## config.mk

```make
export PLATFORM = asap7
export DESIGN_NAME = boot_loader
export DESIGN_NICKNAME = d
export VERILOG_FILES = /design/src/rtl/boot_loader.sv
export SDC_FILE = /design/constraint.sdc
export NUM_CORES = 1
export LEC_CHECK = 0
export ABC_AREA = 1
export BUFFER_PORTS_ARGS = -buffer_cell BUFx2_ASAP7_75t_R
export CORE_MARGIN = 0.75
export CORE_UTILIZATION = 40
export CORNER = TC
export CTS_CLUSTER_SIZE = 40
export DETAILED_ROUTE_END_ITERATION = 7
export PLACE_DENSITY = 0.68
export SKIP_CTS_REPAIR_TIMING = 1
export SLEW_MARGIN = 20
export SYNTH_ARGS = -nofsm -noshare
export SYNTH_HDL_FRONTEND = slang
export SYNTH_SLANG_ARGS = --single-unit
```

## constraint.sdc

```tcl
# times in ps, capacitances in fF
create_clock -name Clk -period 350 [get_ports Clk]
set_input_delay 17.5 -clock Clk [delete_from_list [all_inputs] [get_ports Clk]]
set_output_delay 17.5 -clock Clk [all_outputs]
set_load 2 [all_outputs]
```

## src/rtl/boot_loader.sv

```systemverilog
// Program-load front end: takes a counted big-endian byte stream, writes it into
// byte-addressed RAM from BASE_ADDR, then releases the control unit's reset.
module boot_loader #(
    parameter int ADDR_WIDTH     = 9,
    parameter int BASE_ADDR      = 0,
    parameter int MAX_WORDS      = 128,
    parameter int RELEASE_CYCLES = 2
) (
    input  logic                  Clk,
    input  logic                  RESET_n,
    input  logic                  start,
    input  logic [7:0]            byte_in,
    input  logic                  byte_valid,
    output logic                  byte_ready,
    output logic [ADDR_WIDTH-1:0] mem_addr,
    output logic [7:0]            mem_data,
    output logic                  mem_we,
    output logic                  cpu_reset,
    output logic                  done,
    output logic                  error,
    output logic [15:0]           words_loaded
);

    typedef enum logic [2:0] {
        IDLE, HDR_HI, HDR_LO, DATA, RELEASE, DONE, ERR
    } state_t;

    localparam int RC_W = (RELEASE_CYCLES > 1) ? $clog2(RELEASE_CYCLES) : 1;
    localparam logic [RC_W-1:0] RC_LAST = RC_W'(RELEASE_CYCLES - 1);

    state_t                  state, state_nxt;
    logic [7:0]              hdr_hi;
    logic [17:0]             bytes_left;
    logic [ADDR_WIDTH-1:0]   addr;
    logic [1:0]              byte_ofs;
    logic [RC_W-1:0]         rel_cnt;
    logic                    xfer;
    logic [15:0]             hdr_count;

    assign xfer      = byte_valid & byte_ready;
    assign hdr_count = {hdr_hi, byte_in};

    // All status outputs decode directly from the state register.
    assign byte_ready = (state == HDR_HI) || (state == HDR_LO) || (state == DATA);
    assign cpu_reset  = (state != DONE);
    assign done       = (state == DONE);
    assign error      = (state == ERR);

    always_comb begin
        state_nxt = state;
        case (state)
            IDLE, DONE, ERR: if (start) state_nxt = HDR_HI;
            HDR_HI:          if (xfer) state_nxt = HDR_LO;
            HDR_LO: begin
                if (xfer) begin
                    if (hdr_count == 16'd0)                 state_nxt = RELEASE;
                    else if (hdr_count > 16'(MAX_WORDS))    state_nxt = ERR;
                    else                                    state_nxt = DATA;
                end
            end
            DATA:            if (xfer && bytes_left == 18'd1) state_nxt = RELEASE;
            // The release window only starts counting once the trailing write has retired.
            RELEASE:         if (!mem_we && rel_cnt == RC_LAST) state_nxt = DONE;
            default:         state_nxt = IDLE;
        endcase
    end

    always_ff @(posedge Clk or negedge RESET_n) begin
        if (!RESET_n) begin
            state        <= IDLE;
            hdr_hi       <= '0;
            bytes_left   <= '0;
            addr         <= '0;
            byte_ofs     <= '0;
            rel_cnt      <= '0;
            mem_we       <= 1'b0;
            mem_addr     <= '0;
            mem_data     <= '0;
            words_loaded <= '0;
        end else begin
            state  <= state_nxt;
            mem_we <= 1'b0;
            if (state_nxt == HDR_HI && state != HDR_HI)
                words_loaded <= '0;
            case (state)
                HDR_HI: if (xfer) hdr_hi <= byte_in;
                HDR_LO: begin
                    if (xfer) begin
                        bytes_left <= {hdr_count, 2'b00};
                        addr       <= ADDR_WIDTH'(BASE_ADDR);
                        byte_ofs   <= '0;
                        rel_cnt    <= '0;
                    end
                end
                DATA: begin
                    if (xfer) begin
                        mem_we     <= 1'b1;
                        mem_addr   <= addr;
                        mem_data   <= byte_in;
                        addr       <= addr + 1'b1;
                        bytes_left <= bytes_left - 18'd1;
                        byte_ofs   <= byte_ofs + 2'd1;
                        if (byte_ofs == 2'd3)
                            words_loaded <= words_loaded + 16'd1;
                    end
                end
                RELEASE: if (!mem_we) rel_cnt <= rel_cnt + 1'b1;
                default: ;
            endcase
        end
    end

endmodule

```

==> flow_summary_export.csv, run 1 <==
group,metric,value,unit
outcome,status,"finished, violations left",
outcome,failed_checks,"negative hold slack",
finish,diodes,0,
synthesis,netlist_top_cells_area,"DFFASRHQNx1 (44%), AO21x1 (7.1%), NOR2x1 (7.1%)",
timing,setup_viol,0,
critical_path,arrival,375,ps
power,peakVddDrop,3.58,mV
clocking,cts-root-buf,"BUFx4",
floorplanning,rows,46,
route,vias,4586,
timing,fin_crit_sh,0.950,
global_routing,grt_pass1_wl,1970,um
timing,min_period,332,ps
synthesis,synth-seq-cells,75,
synthesis,synth.top_cell.area_share,0.442,
critical_path,path_class,"reg -> reg",
run,drv_cap,0,
route,vias_per_cell,6.36,
route,final_antenna_net_count,0,
clocking,cts_tree,"built",
placed_design,post-place-cells,687,
synthesis,synth.distinct_cells,38,
synthesis,netlist_instances,476,
clocking,cts_buffers,9,
power,power_switching,494,uW
placed_design,portBuffers,49,
synthesis,ys_warn_count,1,
placed_design,hpwl,906,um
power,total_power,1170,uW
finish,drive_gt1_frac,0.235,
finish,layout-area-overhead-vs-synth,19.4,%
timing,rsz0062_at_grt,"no",
critical_path,crit_fanout,15,
timing,tns,0,ps
clocking,clkTransAtPathRegs,23,ps
floorplanning,io_pins,50,
timing,fin_skew,4.05,ps
timing,fin_hold_ws,-0.534,ps
global_routing,grt.overflow.total,0,
clocking,cts_max_path_buffers,2,
synthesis,syn_area,64.4,um2
critical_path,crit_chain,"AND3x1, NAND2x2, INVx3, AND3x1, INVx5, OAI21x1, OAI21x1",
synthesis,synth_top_area_cell,"DFFASRHQNx1",
power,power.density_cell_area,15200,nW/um2
synthesis,seq_area_frac_synth,0.442,
critical_path,r2r_setup_slack,18,ps
global_routing,grt_usage,0.0771,
route,dr.pass1.iters,3,
worst_hold_path,min_path_type,"in -> async",
global_routing,grt_max_degree,54,
floorplanning,core_area,157,um2
floorplanning,die_area,201,um2
power,p_leak,0.0526,uW
floorplanning,initial_core_util,0.410,
power,swShare,0.423,
global_routing,grt_pass1_vias,4225,
power,seq_power_share,0.357,
timing,tightest_slew,159,ps
timing,finalHoldViolCount,1,
route,wirelength,1230,um
critical_path,r2r_start,"state[2]",
route,drc,0,
critical_path,rr_worst_depth,7,
route,wl_m2,496,um
critical_path,start_kind,"register",
route,routedWlPerCell,1.70,um
finish,finalNetCount,636,
clocking,htree_levels,3,
critical_path,max_stage_delay,88,ps
power,intPower,674,uW
power,pwr-share-comb,0.487,
critical_path,critPathCaptureType,"register",
finish,final_core_util,0.490,
timing,relSlewSlack,0.503,
route,wl_m3,604,um
clocking,insertion_delay,64,ps
floorplanning,die_width,14.2,um
power,clockPowerShare,0.156,
placed_design,globalplace.congestion,0.560,
timing,fmaxAchievable,3010,MHz
critical_path,required,393,ps
finish,final_cells,721,
route,detail_route.iter0.violations,121,
critical_path,r2r_end,"words_loaded[6]",
synthesis,syn_avg_cell_area,0.135,um2
floorplanning,die_h,14.2,um
clocking,cts_sinks,75,
critical_path,cp_slowest_cell,"DFFASRHQNx1",
timing,finalMaxSlewViolations,0,
route,m4_length,96,um
-- power by group through the flow --
stage          combinational (uW)  sequential, uW  clock [uW]
2_1_floorplan                 473             418           0
5_1_grt                       599             423         193
6_report                      569             417         182
3_3_place_gp                  558             423           0
3_5_place_dp                  565             424           0
4_1_cts                       568             418         184
-- worst max path at each step --
stage / depth (start not counted) / start / end / slack, ps
5_1_grt: 9 / state[2] / words_loaded[7] / 2
2_1_floorplan: 11 / state[0] / words_loaded[8] / 36
3_3_place_gp: 7 / state[2] / words_loaded[8] / 29
4_1_cts: 7 / state[2] / words_loaded[4] / 17
3_5_place_dp: 7 / state[2] / words_loaded[4] / 21
6_report: 7 / state[2] / words_loaded[6] / 18
-- cells in the final DEF (no fill, tap or decap), types with 5 or more instances in the layout --
cell,instances
INVx1,77
DFFASRHQNx1,75
TIEHIx1,75
BUFx2,68
NOR2x1,52
AO21x1,52
NAND2x1,36
OAI21x1,27
AND3x1,26
OA21x2,16
OR3x1,14
AND2x2,12
AOI21x1,11
BUFx3,10
NOR3x1,9
BUFx4,9
NAND3x1,6
AND4x1,5
XOR2x2,5
-- logic make-up (layout without fill, tap and decap cells) --
logic type             after synthesis  count (layout)  share of synthesized area
AO/OA/AOI/OAI                      124             124                      0.204
XOR/XNOR                             6               6                     0.0149
buffers and inverters              101             180                     0.0842
flip-flops                          75              75                      0.442
other                                1              75                   0.000679
AND/OR/NAND/NOR                    169             169                      0.255
-- registers in the layout, summed over array words and instances, names as in the netlist --
name / cells
bytes_left: 18
mem_data: 8
rel_cnt: 1
hdr_hi: 8
addr: 9
byte_ofs: 2
state: 3
mem_addr: 9
words_loaded: 16
mem_we: 1
-- critical path: cells and delay by family, from the launching register on --
kind	cells	cell delay (ps)
and+or+nand+nor	3	92
DFF	1	88
AOI/OAI and AO/OA	2	85
buffers and inverters	2	40
-- cells in the mapped netlist, drive strengths merged --
master and instances:
AND3 26, AOI211 1, OR3 14, AND2 12
TIEHI 1, INV 85, AOI21 11, NOR2 53
OR4 2, OA211 1, OAI21 27, XNOR2 1
AO22 4, NAND3 7, OA22 2, OR2 2
AOI22 3, AND4 5, BUF 16, DFFASRHQN 75
OAI22 4, NOR3 9, AO21 53, XOR2 5
OA21 16, AO221 1, AO32 1, NAND2 39
-- metal layers --
| metal | vias up | GRT usage | part of all wire |
|---|---|---|---|
| M6 | 0 | 0 | 0 |
| M3 | 192 | 0.155 | 0.49 |
| M5 | 0 | 0.0261 | 0.025 |
| M2 | 2598 | 0.177 | 0.40 |
| M4 | 34 | 0.0201 | 0.078 |
| M7 | - | 0 | 0 |
| M1 | 1762 | - | - |
-- metrics by stage --
stage | setup slack, ps | cell area, um2 | hold WS [ps]
floorplan | 36.0 | 67.6 | -3.66
global placement | 28.8 | 73.6 | 38.5
detailed placement | 20.6 | 73.6 | 38.0
CTS | 17.3 | 75.5 | -33.8
global route | 2.40 | 76.9 | 0.127
finish | 17.7 | 76.9 | -0.534
-- layout make-up --
cell class,instances,area [um2]
Sequential cell,75,28.4
Fill cell,823,80.1
Inverter,85,3.95
Timing Repair Buffer,79,6.11
Multi-Input combinational cell,299,30.5
Clock inverter,2,0.190
Tie cell,75,3.28
Clock buffer,14,1.72
Tap cell,92,2.68
No activity file was read; power rests on OpenSTA's default activity.
==> run 2, diff against run 1 <==
--- a/config.mk
+++ b/config.mk
@@ -7,13 +7,14 @@
 export LEC_CHECK = 0
 export ABC_AREA = 1
 export BUFFER_PORTS_ARGS = -buffer_cell BUFx2_ASAP7_75t_R
+export CELL_PAD_IN_SITES_DETAIL_PLACEMENT = 2
+export CELL_PAD_IN_SITES_GLOBAL_PLACEMENT = 2
 export CORE_MARGIN = 0.75
 export CORE_UTILIZATION = 40
 export CORNER = TC
 export CTS_CLUSTER_SIZE = 40
 export DETAILED_ROUTE_END_ITERATION = 7
-export PLACE_DENSITY = 0.68
-export SKIP_CTS_REPAIR_TIMING = 1
+export PLACE_DENSITY = 0.83
 export SLEW_MARGIN = 20
 export SYNTH_ARGS = -nofsm -noshare
 export SYNTH_HDL_FRONTEND = slang
==> run 2 against run 1 <==
  * The flow now finishes without violations
  * Wire length increased by 19%
  * Clock power shrank 10%
  * Worst hold slack gained 6.7 ps
  * Sequential power is 1% higher
  * Combinational power is 1% higher
  * Fmax grew 1.8%
  * Largest cell class unchanged
==> flow_summary_export.csv, run 2 (synthesis gave the netlist of run 1 again) <==
group,metric,value,unit
finish,diodes,0,
route,routedWlPerCell,2.03,um
clocking,cts_buffers,9,
finish,fin_area,76.5,um2
global_routing,grt_pass1_vias,4756,
clocking,cts_max_path_buffers,2,
power,clockPowerShare,0.140,
finish,regMostFlops,"bytes_left",
finish,layout-area-overhead-vs-synth,18.9,%
route,final_antenna_net_count,0,
global_routing,grt.overflow.total,0,
critical_path,path_class,"reg -> reg",
timing,layout_setup_ws,23.6,ps
route,dr.pass1.iters,4,
clocking,cts_hold_buffers,18,
clocking,cts_sinks,75,
timing,tightest_slew,169,ps
route,drc,0,
power,seq_power_share,0.363,
power,swShare,0.433,
critical_path,arrival,386,ps
timing,fmaxAchievable,3060,MHz
power,pwr-share-comb,0.497,
placed_design,portBuffers,49,
timing,tns,0,ps
timing,setup_viol,0,
worst_hold_path,min_path_type,"in -> reg",
timing,finalMaxSlewViolations,0,
finish,fillCellCount,1078,
clocking,insertion_delay,64,ps
global_routing,grt_usage,0.0947,
finish,final_core_util,0.488,
timing,fin_crit_sh,0.933,
timing,finalHoldViolCount,0,
clocking,htree_levels,3,
clocking,post_cts_resized,0,
power,power.density_cell_area,15200,nW/um2
placed_design,post_dp_cell_area,73.6,um2
power,power_switching,503,uW
clocking,clkTransAtPathRegs,24,ps
timing,rsz0062_at_grt,"no",
clocking,cts_setup_buffers,0,
finish,drive_gt1_frac,0.234,
timing,relSlewSlack,0.473,
finish,largest_reg_flops,18,
clocking,cts-root-buf,"BUFx4",
global_routing,grt_max_degree,40,
floorplanning,core_area,157,um2
floorplanning,die_area,201,um2
floorplanning,rows,46,
power,p_leak,0.0521,uW
critical_path,required,410,ps
finish,layout_commonest_cell,"INVx1",
outcome,status,"completed",
route,vias_per_cell,6.34,
floorplanning,die_width,14.2,um
floorplanning,io_pins,50,
finish,reg_top3,"bytes_left (18), words_loaded (16)",
critical_path,critPathCaptureType,"register",
clocking,cts_tree,"built",
critical_path,crit_fanout,25,
floorplanning,die_h,14.2,um
placed_design,hpwl,1070,um
route,detail_route.iter0.violations,103,
timing,min_period,326,ps
finish,finalNetCount,636,
run,drv_cap,0,
finish,layout_common_cells,"INVx1 (77), DFFASRHQNx1 (75), TIEHIx1 (75)",
power,intPower,659,uW
power,peakVddDrop,3.25,mV
placed_design,globalplace.congestion,0.557,
timing,fin_skew,4.15,ps
finish,seqCellArea,28.4,um2
route,vias,4563,
global_routing,grt_pass1_wl,2380,um
route,wirelength,1460,um
floorplanning,initial_core_util,0.410,
finish,multi_input_area,30.5,um2
timing,fin_hold_ws,6.18,ps
critical_path,start_kind,"register",
placed_design,place_ws,30.9,ps
## run 2: cell types whose count changed in the layout (fill, tap and decap cells not counted)
cell | previous run | this run
BUFx10 | 2 | 0
BUFx2 | 68 | 70
BUFx3 | 10 | 9
BUFx6f | 1 | 3
BUFx8 | 3 | 2
INVx3 | 4 | 3
INVx5 | 1 | 2
INVx6 | 1 | 0
## run 2: final timing paths
path	from	to	slack (ps)	cells past startpoint
max	state[2]	bytes_left[11]	24	8
max in group asynchronous	RESET_n	mem_data[3]	242	4
min	byte_in[6]	mem_data[6]	6	4
min in group asynchronous	RESET_n	words_loaded[5]	9	3
min reg2reg	words_loaded[9]	words_loaded[9]	56	1
max reg2reg	state[2]	bytes_left[11]	24	8
## run 2: power by group through the flow
stage                     Sequential, uW  Combinational (uW)  Clock [uW]
final                                422                 577         163
after global routing                 428                 609         176
after CTS                            422                 579         166
after detailed placement             429                 573           0
after global placement               426                 562           0
after floorplan                      418                 473           0
## run 2: per-layer routing
layer  up-vias  track usage  wire length [um]
M7           -            0                 0
M6           0            0                 0
M5           0       0.0299                43
M4          39       0.0205                78
M3         157        0.205               775
M2        2606        0.205               563
M1        1761            -                 -
## run 2: final cells by class
cell class	count	share of cell area
Clock inverter	1	0.00133
Inverter	85	0.0516
Timing Repair Buffer	79	0.0798
Multi-Input combinational cell	299	0.398
Tie cell	75	0.0429
Clock buffer	14	0.0194
Sequential cell	75	0.371
Tap cell	92	0.0351
## run 2: critical path: stages (launching register included)
cell and delay, ps:
DFFASRHQNx1 85, AND3x1 44, BUFx3 43, INVx1 19
BUFx6f 32, AO21x1 30, NAND2x1 20, NOR2x1 17
AO21x1 23
## run 2: metrics by stage
step | power, uW | cells
floorplan | 891 | 550
global placement | 988 | 687
detailed placement | 1000 | 687
CTS | 1170 | 720
global route | 1210 | 720
finish | 1160 | 720
==> run 3, diff against run 2 <==
--- a/config.mk
+++ b/config.mk
@@ -9,12 +9,14 @@
 export BUFFER_PORTS_ARGS = -buffer_cell BUFx2_ASAP7_75t_R
 export CELL_PAD_IN_SITES_DETAIL_PLACEMENT = 2
 export CELL_PAD_IN_SITES_GLOBAL_PLACEMENT = 2
-export CORE_MARGIN = 0.75
+export CORE_MARGIN = 1
 export CORE_UTILIZATION = 40
 export CORNER = TC
 export CTS_CLUSTER_SIZE = 40
 export DETAILED_ROUTE_END_ITERATION = 7
 export PLACE_DENSITY = 0.83
+export RECOVER_POWER = 50
+export SETUP_SLACK_MARGIN = 15.0
 export SLEW_MARGIN = 20
 export SYNTH_ARGS = -nofsm -noshare
 export SYNTH_HDL_FRONTEND = slang
==> run 3 against run 2 <==
  * The run now ends with max-slew violations unresolved
  * Clock power increased by 6%
  * Total power increased by 1.5%
  * Highest routed layer unchanged
  * Largest cell class unchanged
  * First-iteration DRC count decreased by 6.8%
  * Critical path depth unchanged
  * Critical endpoint is now bytes_left[9]
==> flow_summary_export.csv, run 3 (synthesis gave the netlist of run 1 again) <==
group,metric,value,unit
outcome,status,"finished, violations left",
outcome,failed_checks,"max-slew violations",
timing,rsz0062_at_grt,"no",
timing,setup_viol,0,
finish,multi_input_area,30.5,um2
global_routing,m4_usage,0.0179,
finish,largest_reg_flops,18,
finish,layout_commonest_cell,"INVx1",
clocking,cts_tree,"built",
critical_path,start_kind,"register",
finish,diodes,0,
finish,final_cells,721,
placed_design,post-place-cells,689,
power,p_leak,0.0527,uW
worst_hold_path,min_path_type,"in -> reg",
route,drc,0,
finish,drive_gt1_frac,0.235,
route,detail_route.iter0.violations,96,
clocking,cts-root-buf,"BUFx4",
floorplanning,die_h,14.7,um
clocking,cts_setup_buffers,0,
floorplanning,die_width,14.7,um
timing,relSlewSlack,-0.0638,
finish,finalNetCount,637,
critical_path,required,410,ps
floorplanning,die_area,216,um2
global_routing,grtUsagem3,0.192,
global_routing,grt_pass1_wl,2380,um
clocking,cts_buffers,9,
critical_path,max_stage_delay,71,ps
timing,fin_crit_sh,0.909,
global_routing,grt_pass1_vias,4780,
finish,seqCellArea,28.4,um2
route,routedWlPerCell,2.02,um
clocking,post_cts_resized,0,
timing,tightest_slew,340,ps
critical_path,arrival,378,ps
clocking,htree_levels,3,
route,wl_m2,570,um
timing,min_period,318,ps
route,wirelength,1460,um
critical_path,crit_fanout,23,
route,vias_per_cell,6.38,
floorplanning,io_pins,50,
timing,finalHoldViolCount,0,
route,m4_length,72,um
placed_design,portBuffers,49,
clocking,clkTransAtPathRegs,24,ps
power,peakVddDrop,3.05,mV
floorplanning,initial_core_util,0.410,
global_routing,grt_max_degree,76,
finish,reg_top3,"bytes_left (18), words_loaded (16)",
floorplanning,rows,46,
placed_design,hpwl,1070,um
power,total_power,1180,uW
critical_path,critPathCaptureType,"register",
finish,fillCellCount,1096,
timing,fmaxAchievable,3140,MHz
critical_path,crit_chain,"INVx3, AND3x1, NAND2x2, NAND2x1, BUFx6f, OA21x2, OAI21x1, AO22x1",
timing,finalMaxSlewViolations,76,
route,dr.pass1.iters,4,
route,final_antenna_net_count,0,
clocking,cts_max_path_buffers,2,
critical_path,cp_slowest_cell,"DFFASRHQNx1",
route,vias,4600,
placed_design,globalplace.congestion,0.545,
global_routing,grt_usage,0.0871,
global_routing,use_m2,0.184,
finish,regMostFlops,"bytes_left",
clocking,cts_sinks,75,
route,wl_m3,775,um
timing,layout_setup_ws,31.7,ps
floorplanning,core_area,157,um2
power,power.density_cell_area,15400,nW/um2
finish,layout-area-overhead-vs-synth,19.3,%
finish,layout_common_cells,"INVx1 (77), DFFASRHQNx1 (75), TIEHIx1 (75)",
clocking,insertion_delay,65,ps
global_routing,grt.overflow.total,0,
timing,tns,0,ps
placed_design,place_ws,29.9,ps
global_routing,grt-busiest-layer,"M3",
run,drv_cap,0,
timing,fin_skew,4.63,ps
placed_design,post_dp_cell_area,73.9,um2
finish,fin_area,76.8,um2
critical_path,path_class,"reg -> reg",
## run 3: cell types whose count changed in the layout (fill, tap and decap cells not counted)
cell and change:
BUFx10 +1, INVx3 +2, BUFx2 -3, BUFx6f +1
## run 3: final cells by class
cell class	count	share of cell area
inverter	85	0.0514
tap	92	0.0349
clock buffer	12	0.0192
sequential	75	0.370
clock inverter	3	0.00323
multi-input combinational	299	0.397
timing repair buffer	80	0.0814
tie	75	0.0427
## run 3: path summary, 6_finish.rpt
kind / start / to / slack, ps / depth (start not counted)
max: state[0] / bytes_left[9] / 32 / 8
max in group asynchronous: RESET_n / mem_data[0] / 215 / 4
min in group asynchronous: RESET_n / words_loaded[3] / 69 / 4
min: byte_valid / mem_data[5] / 6 / 3
min reg2reg: words_loaded[9] / words_loaded[9] / 56 / 1
max reg2reg: state[0] / bytes_left[9] / 32 / 8
## run 3: routing by layer
metal	share of wire	vias to the layer above
M7	0	-
M6	0	0
M5	0.029	0
M4	0.049	42
M3	0.53	159
M2	0.39	2636
M1	-	1763
## run 3: worst max-delay path: cells and delay by family (launching register included)
family | cells | cell delay [ps]
AO/OA/AOI/OAI | 3 | 80
buffers and inverters | 2 | 52
flip-flops | 1 | 71
AND/OR/NAND/NOR | 3 | 106
## run 3: report_power, final
group          total, uW  internal (uW)  switching [uW]
Clock                172           81.2            91.1
Combinational        589            251             337
Sequential           419            340            79.2
Total               1180            672             508
## run 3: stage by stage
| stage | hold slack, ps | util |
|---|---|---|
| 2_1_floorplan | -3.66 | - |
| 3_3_place_gp | 46.2 | 0.471 |
| 3_5_place_dp | 46.5 | 0.471 |
| 4_1_cts | 1.74 | 0.490 |
| 5_1_grt | 2.12 | 0.489 |
| 6_report | 6.17 | 0.489 |
## run 3: timing repair
item	in CTS	in global routing
endpoints found under the setup margin	0	0
endpoints found under the hold margin	95	0
hold buffers	17	0
